## config.mk

```make
export PLATFORM = asap7
export DESIGN_NAME = ts_output_mux
export DESIGN_NICKNAME = d
export VERILOG_FILES = /design/src/rtl/ts_output_mux.sv
export SDC_FILE = /design/constraint.sdc
export NUM_CORES = 1
export LEC_CHECK = 0
export ABC_AREA = 1
export CAP_MARGIN = 5
export CORE_AREA = 1.5 1.5 9 9.2
export CORNER = TC
export DETAILED_ROUTE_END_ITERATION = 16
export DIE_AREA = 0 0 10.5 10.7
export DONT_BUFFER_PORTS = 1
export PLACE_DENSITY = 0.76
export SYNTH_ARGS = -nofsm -noshare
export SYNTH_HDL_FRONTEND = slang
export SYNTH_SLANG_ARGS = --single-unit
```

## constraint.sdc

```tcl
# times in ps, capacitances in fF
create_clock -name CLK -period 800 [get_ports CLK]
set_input_delay 40 -clock CLK [delete_from_list [all_inputs] [get_ports CLK]]
set_output_delay 40 -clock CLK [all_outputs]
set_load 5 [all_outputs]
```

## src/rtl/ts_output_mux.sv

```systemverilog
// ts_output_mux: packet-aligned transport-stream output selector.
// Picks one of NUM_CH TS input channels for the single TS output. A select
// write never cuts a packet: the old channel is drained to a packet gap
// (or forced after DRAIN_TIMEOUT cycles), the output is then blanked until
// the new channel presents a sync byte. Each commit pulses
// RESET_ON_CHANGE_OUT for PULSE_LEN cycles.
//
// state    | meaning
// ---------+------------------------------------------------------------
// ST_RUN   | output follows cur, waiting for a select write
// ST_DRAIN | output still follows cur, waiting for a gap or the timeout
// ST_HUNT  | cur committed, valid/sync blanked until cur shows a sync byte

module ts_output_mux #(
  parameter int         NUM_CH        = 4,
  parameter int         DATA_W        = 8,
  parameter logic [7:0] REG_ADDR      = 8'h20,
  parameter int         DRAIN_TIMEOUT = 1024,
  parameter int         PULSE_LEN     = 4
) (
  input  logic                     CLK,
  input  logic                     RST,
  input  logic [7:0]               SPI_ADDRESS,
  input  logic [7:0]               SPI_DATA,
  input  logic                     RISING_SS,
  input  logic [NUM_CH*DATA_W-1:0] DATA_IN_BUS,
  input  logic [NUM_CH-1:0]        DCLK_BUS,
  input  logic [NUM_CH-1:0]        D_VALID_BUS,
  input  logic [NUM_CH-1:0]        P_SYNC_BUS,
  output logic [DATA_W-1:0]        DATA_OUT,
  output logic                     DCLK_OUT,
  output logic                     D_VALID_OUT,
  output logic                     P_SYNC_OUT,
  output logic                     RESET_ON_CHANGE_OUT,
  output logic [3:0]               CUR_SEL,
  output logic                     SWITCH_BUSY,
  output logic                     SEL_ERR
);

  localparam int CW  = (NUM_CH > 1) ? $clog2(NUM_CH) : 1;
  localparam int DCW = (DRAIN_TIMEOUT > 1) ? $clog2(DRAIN_TIMEOUT) : 1;
  localparam int PCW = $clog2(PULSE_LEN + 1);

  localparam logic [DCW-1:0] DRAIN_LAST   = DCW'(DRAIN_TIMEOUT - 1);
  localparam logic [PCW-1:0] PULSE_RELOAD = PCW'(PULSE_LEN - 1);
  localparam logic [4:0]     NUM_CH_W     = 5'(NUM_CH);

  typedef enum logic [1:0] {
    ST_RUN   = 2'd0,
    ST_DRAIN = 2'd1,
    ST_HUNT  = 2'd2
  } state_t;

  state_t             state_q, state_d;
  logic [CW-1:0]      cur_q, cur_d;
  logic [CW-1:0]      pend_q, pend_d;
  logic               sel_err_q, sel_err_d;
  logic [DCW-1:0]     drain_cnt_q, drain_cnt_d;
  logic [PCW-1:0]     pulse_cnt_q, pulse_cnt_d;
  logic               rst_chg_q, rst_chg_d;
  logic [DATA_W-1:0]  data_q, data_d;
  logic               dclk_q, dclk_d;
  logic               dv_q, dv_d;
  logic               ps_q, ps_d;

  logic               wr_sel;
  logic [3:0]         req;
  logic               req_ok;
  logic               req_valid;
  logic               req_is_cur;
  logic [CW-1:0]      req_idx;

  logic [DATA_W-1:0]  sel_data;
  logic               sel_dclk;
  logic               sel_dv;
  logic               sel_ps;
  logic               sync_hit;

  logic               commit;
  logic [CW-1:0]      commit_ch;
  logic               pass_ok;

  // Upper SPI data bits carry nothing for this register.
  logic               unused_spi_hi;
  assign unused_spi_hi = ^SPI_DATA[7:4];

  assign wr_sel     = RISING_SS && (SPI_ADDRESS == REG_ADDR);
  assign req        = SPI_DATA[3:0];
  assign req_ok     = ({1'b0, req} < NUM_CH_W);
  assign req_idx    = req[CW-1:0];
  assign req_valid  = wr_sel && req_ok;
  assign req_is_cur = (req == 4'(cur_q));

  // Route the committed channel's byte, strobe, valid and sync.
  always_comb begin
    sel_data = '0;
    sel_dclk = 1'b0;
    sel_dv   = 1'b0;
    sel_ps   = 1'b0;
    for (int k = 0; k < NUM_CH; k++) begin
      if (cur_q == CW'(k)) begin
        sel_data = DATA_IN_BUS[k*DATA_W +: DATA_W];
        sel_dclk = DCLK_BUS[k];
        sel_dv   = D_VALID_BUS[k];
        sel_ps   = P_SYNC_BUS[k];
      end
    end
  end

  assign sync_hit = sel_dclk && sel_dv && sel_ps;

  // Next-state logic for the switch FSM, pulse timer and output stage.
  always_comb begin
    state_d     = state_q;
    cur_d       = cur_q;
    pend_d      = pend_q;
    sel_err_d   = sel_err_q;
    drain_cnt_d = drain_cnt_q;
    pulse_cnt_d = pulse_cnt_q;
    rst_chg_d   = rst_chg_q;
    commit      = 1'b0;
    commit_ch   = pend_q;

    if (wr_sel) begin
      if (req_ok) begin
        sel_err_d = 1'b0;
        pend_d    = req_idx;
      end else begin
        sel_err_d = 1'b1;
      end
    end

    case (state_q)
      ST_RUN: begin
        if (req_valid && !req_is_cur) begin
          state_d     = ST_DRAIN;
          drain_cnt_d = '0;
        end
      end
      ST_DRAIN: begin
        // A write in the same cycle as a gap wins; the gap is re-examined
        // next cycle against the new pending channel.
        if (req_valid) begin
          if (req_is_cur) begin
            state_d     = ST_RUN;
            drain_cnt_d = '0;
          end
        end else if (!sel_dv || (drain_cnt_q == DRAIN_LAST)) begin
          commit      = 1'b1;
          commit_ch   = pend_q;
          state_d     = ST_HUNT;
          drain_cnt_d = '0;
        end else begin
          drain_cnt_d = drain_cnt_q + 1'b1;
        end
      end
      ST_HUNT: begin
        if (req_valid && !req_is_cur) begin
          commit    = 1'b1;
          commit_ch = req_idx;
        end else if (sync_hit) begin
          state_d = ST_RUN;
        end
      end
      default: begin
        state_d = ST_RUN;
      end
    endcase

    // rst_chg_q rises the cycle after a commit and holds for PULSE_LEN
    // cycles; pulse_cnt_q counts the remaining cycles after the first.
    if (commit) begin
      cur_d       = commit_ch;
      pulse_cnt_d = PULSE_RELOAD;
      rst_chg_d   = 1'b1;
    end else if (pulse_cnt_q != '0) begin
      pulse_cnt_d = pulse_cnt_q - 1'b1;
    end else begin
      rst_chg_d = 1'b0;
    end

    // In HUNT only the sync byte that ends the hunt is passed through.
    pass_ok = (state_q != ST_HUNT) || (sync_hit && !commit);
    data_d  = sel_data;
    dclk_d  = sel_dclk;
    dv_d    = sel_dv && pass_ok;
    ps_d    = sel_ps && pass_ok;
  end

  // State, counters and the registered output stage.
  always_ff @(posedge CLK or posedge RST) begin
    if (RST) begin
      state_q     <= ST_RUN;
      cur_q       <= '0;
      pend_q      <= '0;
      sel_err_q   <= 1'b0;
      drain_cnt_q <= '0;
      pulse_cnt_q <= '0;
      rst_chg_q   <= 1'b0;
      data_q      <= '0;
      dclk_q      <= 1'b0;
      dv_q        <= 1'b0;
      ps_q        <= 1'b0;
    end else begin
      state_q     <= state_d;
      cur_q       <= cur_d;
      pend_q      <= pend_d;
      sel_err_q   <= sel_err_d;
      drain_cnt_q <= drain_cnt_d;
      pulse_cnt_q <= pulse_cnt_d;
      rst_chg_q   <= rst_chg_d;
      data_q      <= data_d;
      dclk_q      <= dclk_d;
      dv_q        <= dv_d;
      ps_q        <= ps_d;
    end
  end

  assign DATA_OUT            = data_q;
  assign DCLK_OUT            = dclk_q;
  assign D_VALID_OUT         = dv_q;
  assign P_SYNC_OUT          = ps_q;
  assign RESET_ON_CHANGE_OUT = rst_chg_q;
  assign CUR_SEL             = 4'(cur_q);
  assign SWITCH_BUSY         = (state_q != ST_RUN);
  assign SEL_ERR             = sel_err_q;

endmodule
```

Word-level counts from Yosys, hierarchy flattened
Index checks and enable logic that the tools add are counted.
{ "totals": {"regBits": 32, "latch_bits": 0, "mem_bits_rw": 0, "romBits": 0, "in_bits": 63, "word_cells": 90, "mem_count": 0} }
{ "classes": {"addsub": 2, "mul": 0, "div_mod_pow": 0, "magnitude_cmp": 1, "n_eq_ne": 15, "shifts": 0, "mux": 39, "bitwise": 0, "n_reduce_logical": 22} }
{ "ops": {"columns": ["operator", "count"], "rows": [
  ["10-bit 2-to-1 mux", 4],
  ["8-bit 2-to-1 mux", 4],
  ["10-bit one-hot mux with 2 select lines", 1],
  ["1-bit 2-to-1 mux", 18],
  ["2-bit 2-to-1 mux", 8],
  ["10-bit by 1-bit adder with 10-bit output, second input constant", 1],
  ["10-bit equality test, second input constant", 1],
  ["2-bit inequality test, second input constant", 5],
  ["8-bit by 6-bit equality test with 1-bit output, second input constant", 1],
  ["1-bit logical AND", 8],
  ["2-bit equality test, second input constant", 3],
  ["3-bit 2-to-1 mux", 2],
  ["3-bit inequality test, second input constant", 2],
  ["2-bit one-hot mux with 3 select lines", 1],
  ["2-bit nonzero test", 3],
  ["5-bit AND reduction", 1],
  ["2-bit by 1-bit equality test with 1-bit output, second input constant", 2],
  ["4-bit by 2-bit equality test with 1-bit output", 1],
  ["2-bit logical NOT", 2],
  ["4-bit by 3-bit less-than comparator with 1-bit output, second input constant", 1],
  ["1-bit logical NOT", 3],
  ["3-bit AND reduction", 1],
  ["3-bit nonzero test", 1],
  ["3-bit by 1-bit subtractor with 3-bit output, second input constant", 1],
  ["3 further kinds", 4]
]} }

Depth between registers and ports, before layout
Gate-level depths: netlist of run 1.
{ "depth": {"ltp_word": 14, "ltp_mapped": 10, "mapped_depth_nobuf": 9} }

Worst setup path before layout of run 1
Ideal clock, no wire load.
{ "synth_path": {"kind": "register to register", "start": "register cur_q[0]", "end": "register drain_cnt_q[9]", "t_arrival_ps": 254.8, "slack_ps": 517.0, "path_stages_with_launch": 10, "path_buffers": 1, "synth_period_minus_slack_ps": 283.0, "path_cell_list": "DFFASRHQNx1 INVx4 BUFx12f NOR2x2 AOI22x1 NAND2x1 OAI21x1 NOR2x2 OAI21x1 OAI21x1"} }
{ "synth_via": {"elab_chain_len": 10} }
{ "synth_rtl": {"columns": ["element", "line_no", "rtl"], "rows": [
  ["from (decl)", "55", "logic [CW-1:0] cur_q, cur_d;"],
  ["from (signal assigned)", "206", "cur_q <= cur_d;"],
  ["2-bit logical NOT", "101", "if (cur_q == CW'(k)) begin"],
  ["1-bit 2-to-1 mux (4 in a row)", "101", null],
  ["1-bit logical NOT", "148", "end else if (!sel_dv || (drain_cnt_q == DRAIN_LAST)) begin"],
  ["1-bit logical OR", "148", null],
  ["10-bit 2-to-1 mux", "148", null],
  ["10-bit 2-to-1 mux", "143", "if (req_valid) begin"],
  ["10-bit one-hot mux with 2 select lines", "133", "case (state_q)"],
  ["to (signal assigned)", "209", "drain_cnt_q <= drain_cnt_d;"],
  ["to (decl)", "58", "logic [DCW-1:0] drain_cnt_q, drain_cnt_d;"]
]} }
Parallel ways exist; a longest one is shown, timed or not.
A chain may end at the register's enable or synchronous reset.

Final worst setup path of run 1
{ "layout_path": {"start": "register cur_q[1]", "end": "register state_q[1]"} }
{ "layout_via": {"elab_chain_len": 9} }
{ "layout_rtl": {"columns": ["element", "line_no", "rtl"], "rows": [
  ["2-bit logical NOT", "101", null],
  ["1-bit 2-to-1 mux (4 in a row)", "101", null],
  ["1-bit logical NOT or 1-bit logical AND (tied branches)", "148, 110", null],
  ["1-bit logical OR or 1-bit logical AND (tied branches)", "148, 110", null],
  ["3-bit inequality test (no source line) or 2-bit inequality test (tied branches)", null, null],
  ["5-bit AND reduction (no source line) (*)", null, null],
  ["to (signal assigned)", "205", "state_q <= state_d;"],
  ["to (decl)", "54", "state_t state_q, state_d;"]
]} }
Every way passes the cells marked *; elsewhere a longest branch is shown, timed or not.

==> metrics.txt, run 1 <==
Syn Inst Count 234; register-to-register path setup slack approximately 470 ps; # IOs 81; Sw Ratio 0.490; clock skew 4.27 ps; post-synth top area share 0.374; Tot Pwr 243 µW; synthesized area per cell about 0.14 µm²; sequential fraction of the synthesis area 0.374; vias in the first global route 2026; Crit path top cell by count NOR2x1; Crit path max-delay family simple AND/OR/NAND/NOR gates; HP Class in -> async; Post-synth top cells 44 x INVx1, 32 x DFFASRHQNx1, 29 x NOR2x1; Nets 343; compound-cell area share of the yosys netlist 0.218; DRC 0; crit path max-delay cell type DFFASRHQNx1; Pint 124 µW; htree depth 2; # hold bufs at CTS 10; Clock Tree Root BUFx2; routed wl M4 55 µm; leading area contributor after synthesis DFFASRHQNx1; Finished Layout Cells 337; largest family of logic cells by synthesized area simple AND/OR/NAND/NOR gates; Setup violations, final 0; core area 56.3 µm²; DRT M2 WL roughly 190 µm; Least-Margin Pin Slew 159 ps; simple-gate share of the synthesized area 0.263; Final Hold Viols 0; grt ovf 0; sw power 119 µW; worst path cell trace NOR2x2, INVx1, NOR2x1, AO21x1, NOR2x1, AOI21x1, NOR2x1, NAND2x1; 1st-pass router iterations 2; worst path arrival time 366 ps; first-pass GRT wire length approximately 900 µm; Avg WL per Cell ~1.7 µm; Post-Syn Area 32.4 µm²; Gates resized, CTS repair 0; Post-CTS Setup Inserts 0; Post-synth ARST share 1.00; Critical Path End Type register; Setup TNS 0 ps; initial core utilization 0.576; startpoint types register; final worst path period share 0.418; WS Path Type reg -> reg; Slew HR 0.505; LEAKAGE ~22 nW; WP data required around 830 ps; XOR/XNOR Fraction of Synth Area 0.0544; max cap viols 0; Inst Count DP 317; GRT Total Usage 0.0629; CTS max path bufs 2; Netlist cell types 34; area grow syn2layout 12.2%; ANT cells 0; die area 112 µm²; CP bufs+invs 1; clock sinks 32; 1st-iter DRT viols 26; Max Fclk 2990 MHz; dominant synthesized flop cell DFFASRHQNx1; RSZ-0062 raised after global routing no; status complete, no violations; M3 Wirelength 233 µm; Min Hold Slack 3.18 ps; total CTS buffers 5; clock slew at reported path FFs 28 ps; #FFs+latches synth 32; Period minus WS final around 330 ps; clock share of power 0.114; final HPWL from detailed placement 463 µm; Total Wirelength 560 µm; CP Max Fanout 12; Die H about 11 µm; IO Port Bufs 0; Comb pwr share 0.573; Antenna Nets Post-Route 0; largest net degree at the start of global routing 33; CP max stage delay 105 ps; slack of the critical path 466 ps; VDD IR max about 1.6 mV; DR vias 2024; pre-CTS setup slack between 400 and 500 ps; Die W ~11 µm; sequential power share 0.312; leading post-synthesis cells by cell area DFFASRHQNx1 37%, NOR2x1 7.8%, OAI21x1 7.2%; TritonCTS clock tree done; Slew Viols, Final 0; share of cells above drive strength 1 0.214; Skew-Pair Late Insertion Delay roughly 50 ps; Adder-Cell Fraction of Synth Area 0; row cnt 28; YS warnings 1; most numerous cell in the Yosys netlist INVx1; vias per inst 6.01; power per cell area between 6000 and 7000 mW/mm²; Placer Congestion around 0.54
-- cells in the final DEF, fill, tap and decap left out, drive strengths merged --
master and count:
NOR2 35, TIELO 2, AO221 4, AO21 13
NAND3 7, OA22 6, OR3 1, AND2 4
NAND2 22, AO31 1, TIEHI 32, BUF 21
AND3 4, NOR3 4, OA21 2, XNOR2 4
AOI22 4, AOI21 7, OAI21 20, DFFASRHQN 32
XOR2 7, INV 47, AO22 1, AOI211 1
-- layout make-up --
type                            count  area [µm²]
Clock buffer                        8       0.685
Fill cell                         298        20.0
Inverter                           47        2.13
Multi-Input combinational cell    147        17.4
Sequential cell                    32        12.1
Tap cell                           56        1.63
Tie cell                           34        1.49
Timing Repair Buffer               13       0.962
-- state kept, by name, summed over array words and instances, names as in the netlist --
| register | count |
|---|---|
| SEL_ERR | 1 |
| drain_cnt_q | 10 |
| pend_q | 2 |
| DATA_OUT | 8 |
| DCLK_OUT | 1 |
| RESET_ON_CHANGE_OUT | 1 |
| P_SYNC_OUT | 1 |
| pulse_cnt_q | 3 |
| D_VALID_OUT | 1 |
| state_q | 2 |
| cur_q | 2 |
-- path summary, 6_finish.rpt --
check	start	end	cells after the start
worst max-delay path	cur_q[1]	state_q[1]	8
worst min-delay path	RST	DATA_OUT[5]	2
worst max register to register	cur_q[1]	state_q[1]	8
worst min register to register	drain_cnt_q[2]	drain_cnt_q[2]	1
max in group asynchronous	RST	DATA_OUT[4]	2
min in group CLK	DCLK_BUS[3]	DCLK_OUT	3
-- stage by stage --
stage / cell area [µm²] / util
after floorplan: 33.8 / -
after global placement: 34.8 / 0.618
after detailed placement: 34.8 / 0.618
after CTS: 36.2 / 0.643
after global routing: 36.4 / 0.646
final: 36.4 / 0.646
-- worst register-to-register path: stages, from the launching register on --
cell	delay, ps
DFFASRHQNx1	105
NOR2x2	50
INVx1	47
NOR2x1	20
AO21x1	24
NOR2x1	14
AOI21x1	25
NOR2x1	18
NAND2x1	14
-- metal layers --
| metal | vias to the layer above | track usage | part of all wire |
|---|---|---|---|
| M5 | 0 | 0.0492 | 0.14 |
| M1 | 797 | - | - |
| M6 | 0 | 0 | 0 |
| M2 | 1052 | 0.123 | 0.34 |
| M3 | 117 | 0.112 | 0.42 |
| M7 | - | 0 | 0 |
| M4 | 58 | 0.0291 | 0.098 |
-- power groups by stage --
stage / logic (mW) / registers (mW) / clock network, mW
after detailed placement: 0.139 / 0.0775 / 0
after CTS: 0.140 / 0.0760 / 0.0282
after global routing: 0.146 / 0.0769 / 0.0299
final: 0.139 / 0.0758 / 0.0277
after global placement: 0.139 / 0.0771 / 0
after floorplan: 0.140 / 0.0735 / 0
-- cells by family (layout without fill, tap and decap cells) --
family,count (synthesis),in the layout
buf+inv,53,68
compound gates,59,59
flops,32,32
xor+xnor,11,11
simple gates,77,77
other cells,2,34
Power figures use the tool's default switching activity.
==> run 2: changes to the inputs <==
- clock period: 800 -> 309 ps (I/O delays scaled with it)
==> run 2 against run 1 <==
  * Worst setup slack got worse by 450 ps
  * Cell area grew 10%
  * Sequential share of layout area down 3.1 points
  * Sequential cell count did not move
  * Critical path depth grew 1
  * Wire length grew 15%
  * Combinational power rose to 3.3 times the previous value
  * Cell count is 14% higher
  * Global-route usage is 0.62 points higher
  * Register-to-register slack worse by 450 ps
  * Largest cell class unchanged
  * Highest routed layer unchanged
==> metrics.txt, run 2 (same netlist as run 1, synthesis figures left out) <==
initial core utilization 0.576; row cnt 28; Slew Viols, Final 0; grt ovf 0; vias in the first global route about 2200; Cell Area, Placed 35.6 µm²; Skew-Pair Late Insertion Delay 50 ps; largest reg by FF count drain_cnt_q; Gates resized, CTS repair 0; Clock Tree Root BUFx2; # IOs 81; total CTS buffers 5; GRT Total Usage 0.0691; WS Path Type reg -> reg; r2r startpoint cur_q[0]; Sw Ratio 0.466; sw power 334 µW; Comb pwr share 0.634; WP data required 342 ps; most common cell after layout, fill and taps aside BUFx2; CTS max path bufs 2; IO Port Bufs 0; TritonCTS clock tree done; Final Hold Viols 0; sequential power share 0.263; core area between 50 and 60 µm²; design area 40.1 µm²; Hold Crit Start SPI_DATA[2]; area grow syn2layout 23.6%; HP Class in -> reg; Min Hold Slack around 4.5 ps; commonest cells after routing, fill and taps aside 57 x BUFx2, 44 x INVx1, 32 x DFFASRHQNx1, 32 x TIEHIx1, 29 x NOR2x1; Tot Pwr 716 µW; die area around 110 µm²; VDD IR max 5.44 mV; number of flip-flops in the largest register 10; Slew HR 0.708; clock skew roughly 4.0 ps; power per cell area around 18000 mW/mm²; final HPWL from detailed placement 487 µm; max cap viols 0; largest net degree at the start of global routing 33; final core occ 0.711; DR vias roughly 2300; Inst Count DP 326; r2r worst-path depth 9; clock share of power 0.103; DRC 0; clock slew at reported path FFs 30 ps; startpoint types register; Crit Reg-Reg Endpoint state_q[1]; Nets 391; vias per inst 5.86; Pint 382 µW; first-pass GRT wire length 982 µm; pre-CTS setup slack 12.0 ps; Period minus WS final 296 ps; Max Fclk 3370 MHz; worst path arrival time 329 ps; 1st-iter DRT viols 48; Finished Layout Cells 385; Least-Margin Pin Slew around 94 ps; Total Wirelength ~650 µm; share of cells above drive strength 1 0.328; ANT cells 0; htree depth 2; final worst path period share 0.959; Setup violations, final 0; Antenna Nets Post-Route 0; slack of the critical path 12.5 ps; Die H 10.7 µm; LEAKAGE 26.6 nW; 1st-pass router iterations 4; Hold Crit Depth 4; register-to-register path setup slack 13 ps; Avg WL per Cell between 1.5 and 2 µm; Placer Congestion 0.530; status complete, no violations; RSZ-0062 raised after global routing no; Critical Path End Type register; Setup TNS 0 ps; Worst Hold End SEL_ERR; CP Max Fanout 12; clock sinks 32; Die W 10.5 µm
[run 2: cell count changes in the layout (fill, tap and decap cells not counted), sizes merged]
cell  before  now
BUF       21   69
[run 2: how the worst max path moves through the flow]
stage / cells after the start / startpoint / to
after global placement: 6 / cur_q[1] / drain_cnt_q[3]
after detailed placement: 6 / cur_q[1] / drain_cnt_q[0]
final: 9 / cur_q[0] / state_q[1]
after CTS: 6 / cur_q[1] / drain_cnt_q[0]
after global routing: 10 / cur_q[1] / state_q[1]
after floorplan: 9 / cur_q[0] / drain_cnt_q[9]
[run 2: power by group through the flow]
| stage | Clock, mW | Combinational [mW] | Sequential [mW] |
|---|---|---|---|
| after global routing | 0.0785 | 0.474 | 0.191 |
| after floorplan | 0 | 0.362 | 0.190 |
| after detailed placement | 0 | 0.388 | 0.192 |
| final | 0.0735 | 0.454 | 0.188 |
| after global placement | 0 | 0.383 | 0.191 |
| after CTS | 0.0739 | 0.433 | 0.188 |
[run 2: final cells by class]
class	count	area (µm²)
flip-flops and latches	32	12.1
multi-input cells	147	17.4
repair buffers	61	4.67
clock buffers	8	0.685
inverters	47	2.13
well taps	56	1.63
tie cells	34	1.49
fillers	295	16.3
[run 2: routing by layer]
| metal | up-vias | global-route usage | routed length (µm) |
|---|---|---|---|
| M4 | 59 | 0.0291 | 55 |
| M3 | 137 | 0.132 | 290 |
| M7 | - | 0 | 0 |
| M5 | 0 | 0.0530 | 88 |
| M2 | 1166 | 0.128 | 211 |
| M1 | 893 | - | - |
| M6 | 0 | 0 | 0 |
[run 2: repair_timing]
action / in CTS / in global routing
hold endpoints to repair: 49 / 7
setup buffers: 0 / 1
hold buffers: 39 / 11
endpoints found under the setup margin: 0 / 10
[run 2: worst max-delay path: stages (launching register included)]
cell and delay [ps]:
DFFASRHQNx1 94, NOR2x2 41, INVx1 22, NOR2x1 13, BUFx2 19, AO21x1 19, NOR2x1 13, AOI21x1 25
NOR2x1 18, NAND2x1 13
==> run 3: changes to the inputs <==
- CORE_AREA: 1.5 1.5 9 9.2 -> 1.5 1.5 10.1 10.3
- DIE_AREA: 0 0 10.5 10.7 -> 0 0 11.6 11.8
- GPL_TIMING_DRIVEN: default -> 0
- PLACE_DENSITY: 0.76 -> 0.6
==> run 3 against run 2 <==
  * Via count decreased by 3.9%
  * Cell count decreased by 0.52%
  * Power increased by 0.44%
  * Critical endpoint is now drain_cnt_q[1]
  * Combinational power increased by 2%
  * Core utilization decreased by 17 points
  * Clock power decreased by 1%
  * Worst setup slack improved by 5.4 ps
  * Global-route usage decreased by 1.4 points
  * Clock skew about the same
==> metrics.txt, run 3 (same netlist as run 1, synthesis figures left out) <==
# IOs 81; Gates resized, CTS repair 0; Setup crit start drain_cnt_q[3]; Worst Setup EP drain_cnt_q[1]; register-to-register path setup slack 18 ps; Setup violations, final 0; Sw Ratio 0.458; Inst Count DP 330; first-pass GRT wire length 977 µm; Crit Reg-Reg Endpoint drain_cnt_q[1]; LEAKAGE 26.0 nW; final core occ 0.537; TritonCTS clock tree done; Slew HR 0.148; htree depth 2; Finished Layout Cells 383; fillers 410; clock share of power 0.101; RSZ-0062 raised after global routing no; CTS max path bufs 2; grt ovf 0; CP Max Fanout 10; die area 137 µm²; power per cell area 18100 mW/mm²; Placer Congestion 0.531; Die W 11.6 µm; VDD IR max 4.63 mV; Comb pwr share 0.643; worst path arrival time 322 ps; most common cell after layout, fill and taps aside BUFx2; Period minus WS final 291 ps; number of flip-flops in the largest register 10; Min Hold Slack 1.47 ps; Tot Pwr 719 µW; status complete, no violations; commonest cells after routing, fill and taps aside 52 x BUFx2, 44 x INVx1, 32 x DFFASRHQNx1, 32 x TIEHIx1, 29 x NOR2x1; core area ~74 µm²; slack of the critical path 18.0 ps; sequential power share 0.256; clock skew 4.02 ps; largest net degree at the start of global routing 33; WP data required 340 ps; Slew Viols, Final 0; global routing usage on M3 0.0916; Nets around 380; Least-Margin Pin Slew roughly 270 ps; vias in the first global route 2081; area grow syn2layout 22.8%; DRC 0; most used routing layer M2; Cell Area, Placed around 36 µm²; sw power ~330 µW; largest reg by FF count drain_cnt_q; ANT cells 0; clock sinks 32; Max Fclk 3440 MHz; max cap viols 0; pre-CTS setup slack 6.83 ps; 1st-pass router iterations 3; crit path max-delay cell type DFFASRHQNx1; WS Path Type reg -> reg; Clock Tree Root BUFx2; Avg WL per Cell 1.60 µm; design area 39.8 µm²; M2 usage 0.121; worst path cell trace NOR2x1, NAND2x1, NOR3x2, INVx1, OAI21x1, NOR2x2, NAND2x1, OAI21x1; Total Wirelength 614 µm; row cnt 32; Die H ~12 µm; r2r worst-path depth 8; vias per inst 5.66; final HPWL from detailed placement just under 500 µm; Final Hold Viols 0; 1st-iter DRT viols 42; Antenna Nets Post-Route 0; GRT Total Usage 0.0548; Skew-Pair Late Insertion Delay 50 ps; Critical Path End Type register; total CTS buffers 5; initial core utilization 0.437; CP max stage delay 80 ps; startpoint types register; Setup TNS 0 ps; share of cells above drive strength 1 0.307; r2r startpoint drain_cnt_q[3]; Pint 390 µW; HP Class in -> reg; grt M4 use 0.0284; clock slew at reported path FFs 29 ps; DR vias 2168; final worst path period share 0.942; IO Port Bufs 0
==> run 3: cell count changes in the layout (fill, tap and decap cells not counted) <==
cell,previous run,this run
BUFx3,10,2
BUFx2,57,52
BUFx6f,1,3
BUFx12f,0,1
==> run 3: timing repair <==
item,in CTS,in global routing
endpoints found under the hold margin,17,3
setup endpoints to repair,0,12
setup buffers,0,2
hold buffers,38,5
==> run 3: worst max-delay path, delay by kind of cell (launching register included) <==
family / cells / cell delay (ps)
and+or+nand+nor: 5 / 142
DFF: 1 / 80
AOI/OAI and AO/OA: 2 / 31
buffers and inverters: 1 / 16
==> run 3: metal layers <==
metal	routed length [µm]	part of all wire
M6	0	0
M2	242	0.39
M4	61	0.099
M3	249	0.41
M5	61	0.099
M7	0	0
==> run 3: worst min path at each step <==
stage / startpoint / end / slack, ps / cells past startpoint
3_5_place_dp: SPI_DATA[0] / pend_q[0] / 24 / 1
4_1_cts: DATA_IN_BUS[8] / DATA_OUT[0] / 0.2 / 4
5_1_grt: DATA_IN_BUS[8] / DATA_OUT[0] / 0.2 / 4
3_3_place_gp: SPI_DATA[1] / pend_q[1] / 24 / 1
2_1_floorplan: SPI_DATA[0] / pend_q[0] / 23 / 1
6_report: DATA_IN_BUS[8] / DATA_OUT[0] / 1 / 4
==> run 3: power by group through the flow <==
stage / logic [mW] / registers (mW) / clock network [mW]
6_report: 0.463 / 0.184 / 0.0726
5_1_grt: 0.485 / 0.186 / 0.0786
4_1_cts: 0.443 / 0.189 / 0.0745
3_5_place_dp: 0.393 / 0.193 / 0
3_3_place_gp: 0.391 / 0.192 / 0
2_1_floorplan: 0.362 / 0.190 / 0
==> run 3: final cells by class <==
| cell class | instances | area (µm²) | share of cell area |
|---|---|---|---|
| multi-input combinational | 147 | 17.4 | 0.436 |
| clock buffer | 8 | 0.685 | 0.0172 |
| inverter | 47 | 2.13 | 0.0535 |
| sequential | 32 | 12.1 | 0.305 |
| tie | 34 | 1.49 | 0.0374 |
| timing repair buffer | 45 | 3.43 | 0.0861 |
| tap | 64 | 1.87 | 0.0469 |
| buffer | 6 | 0.729 | 0.0183 |
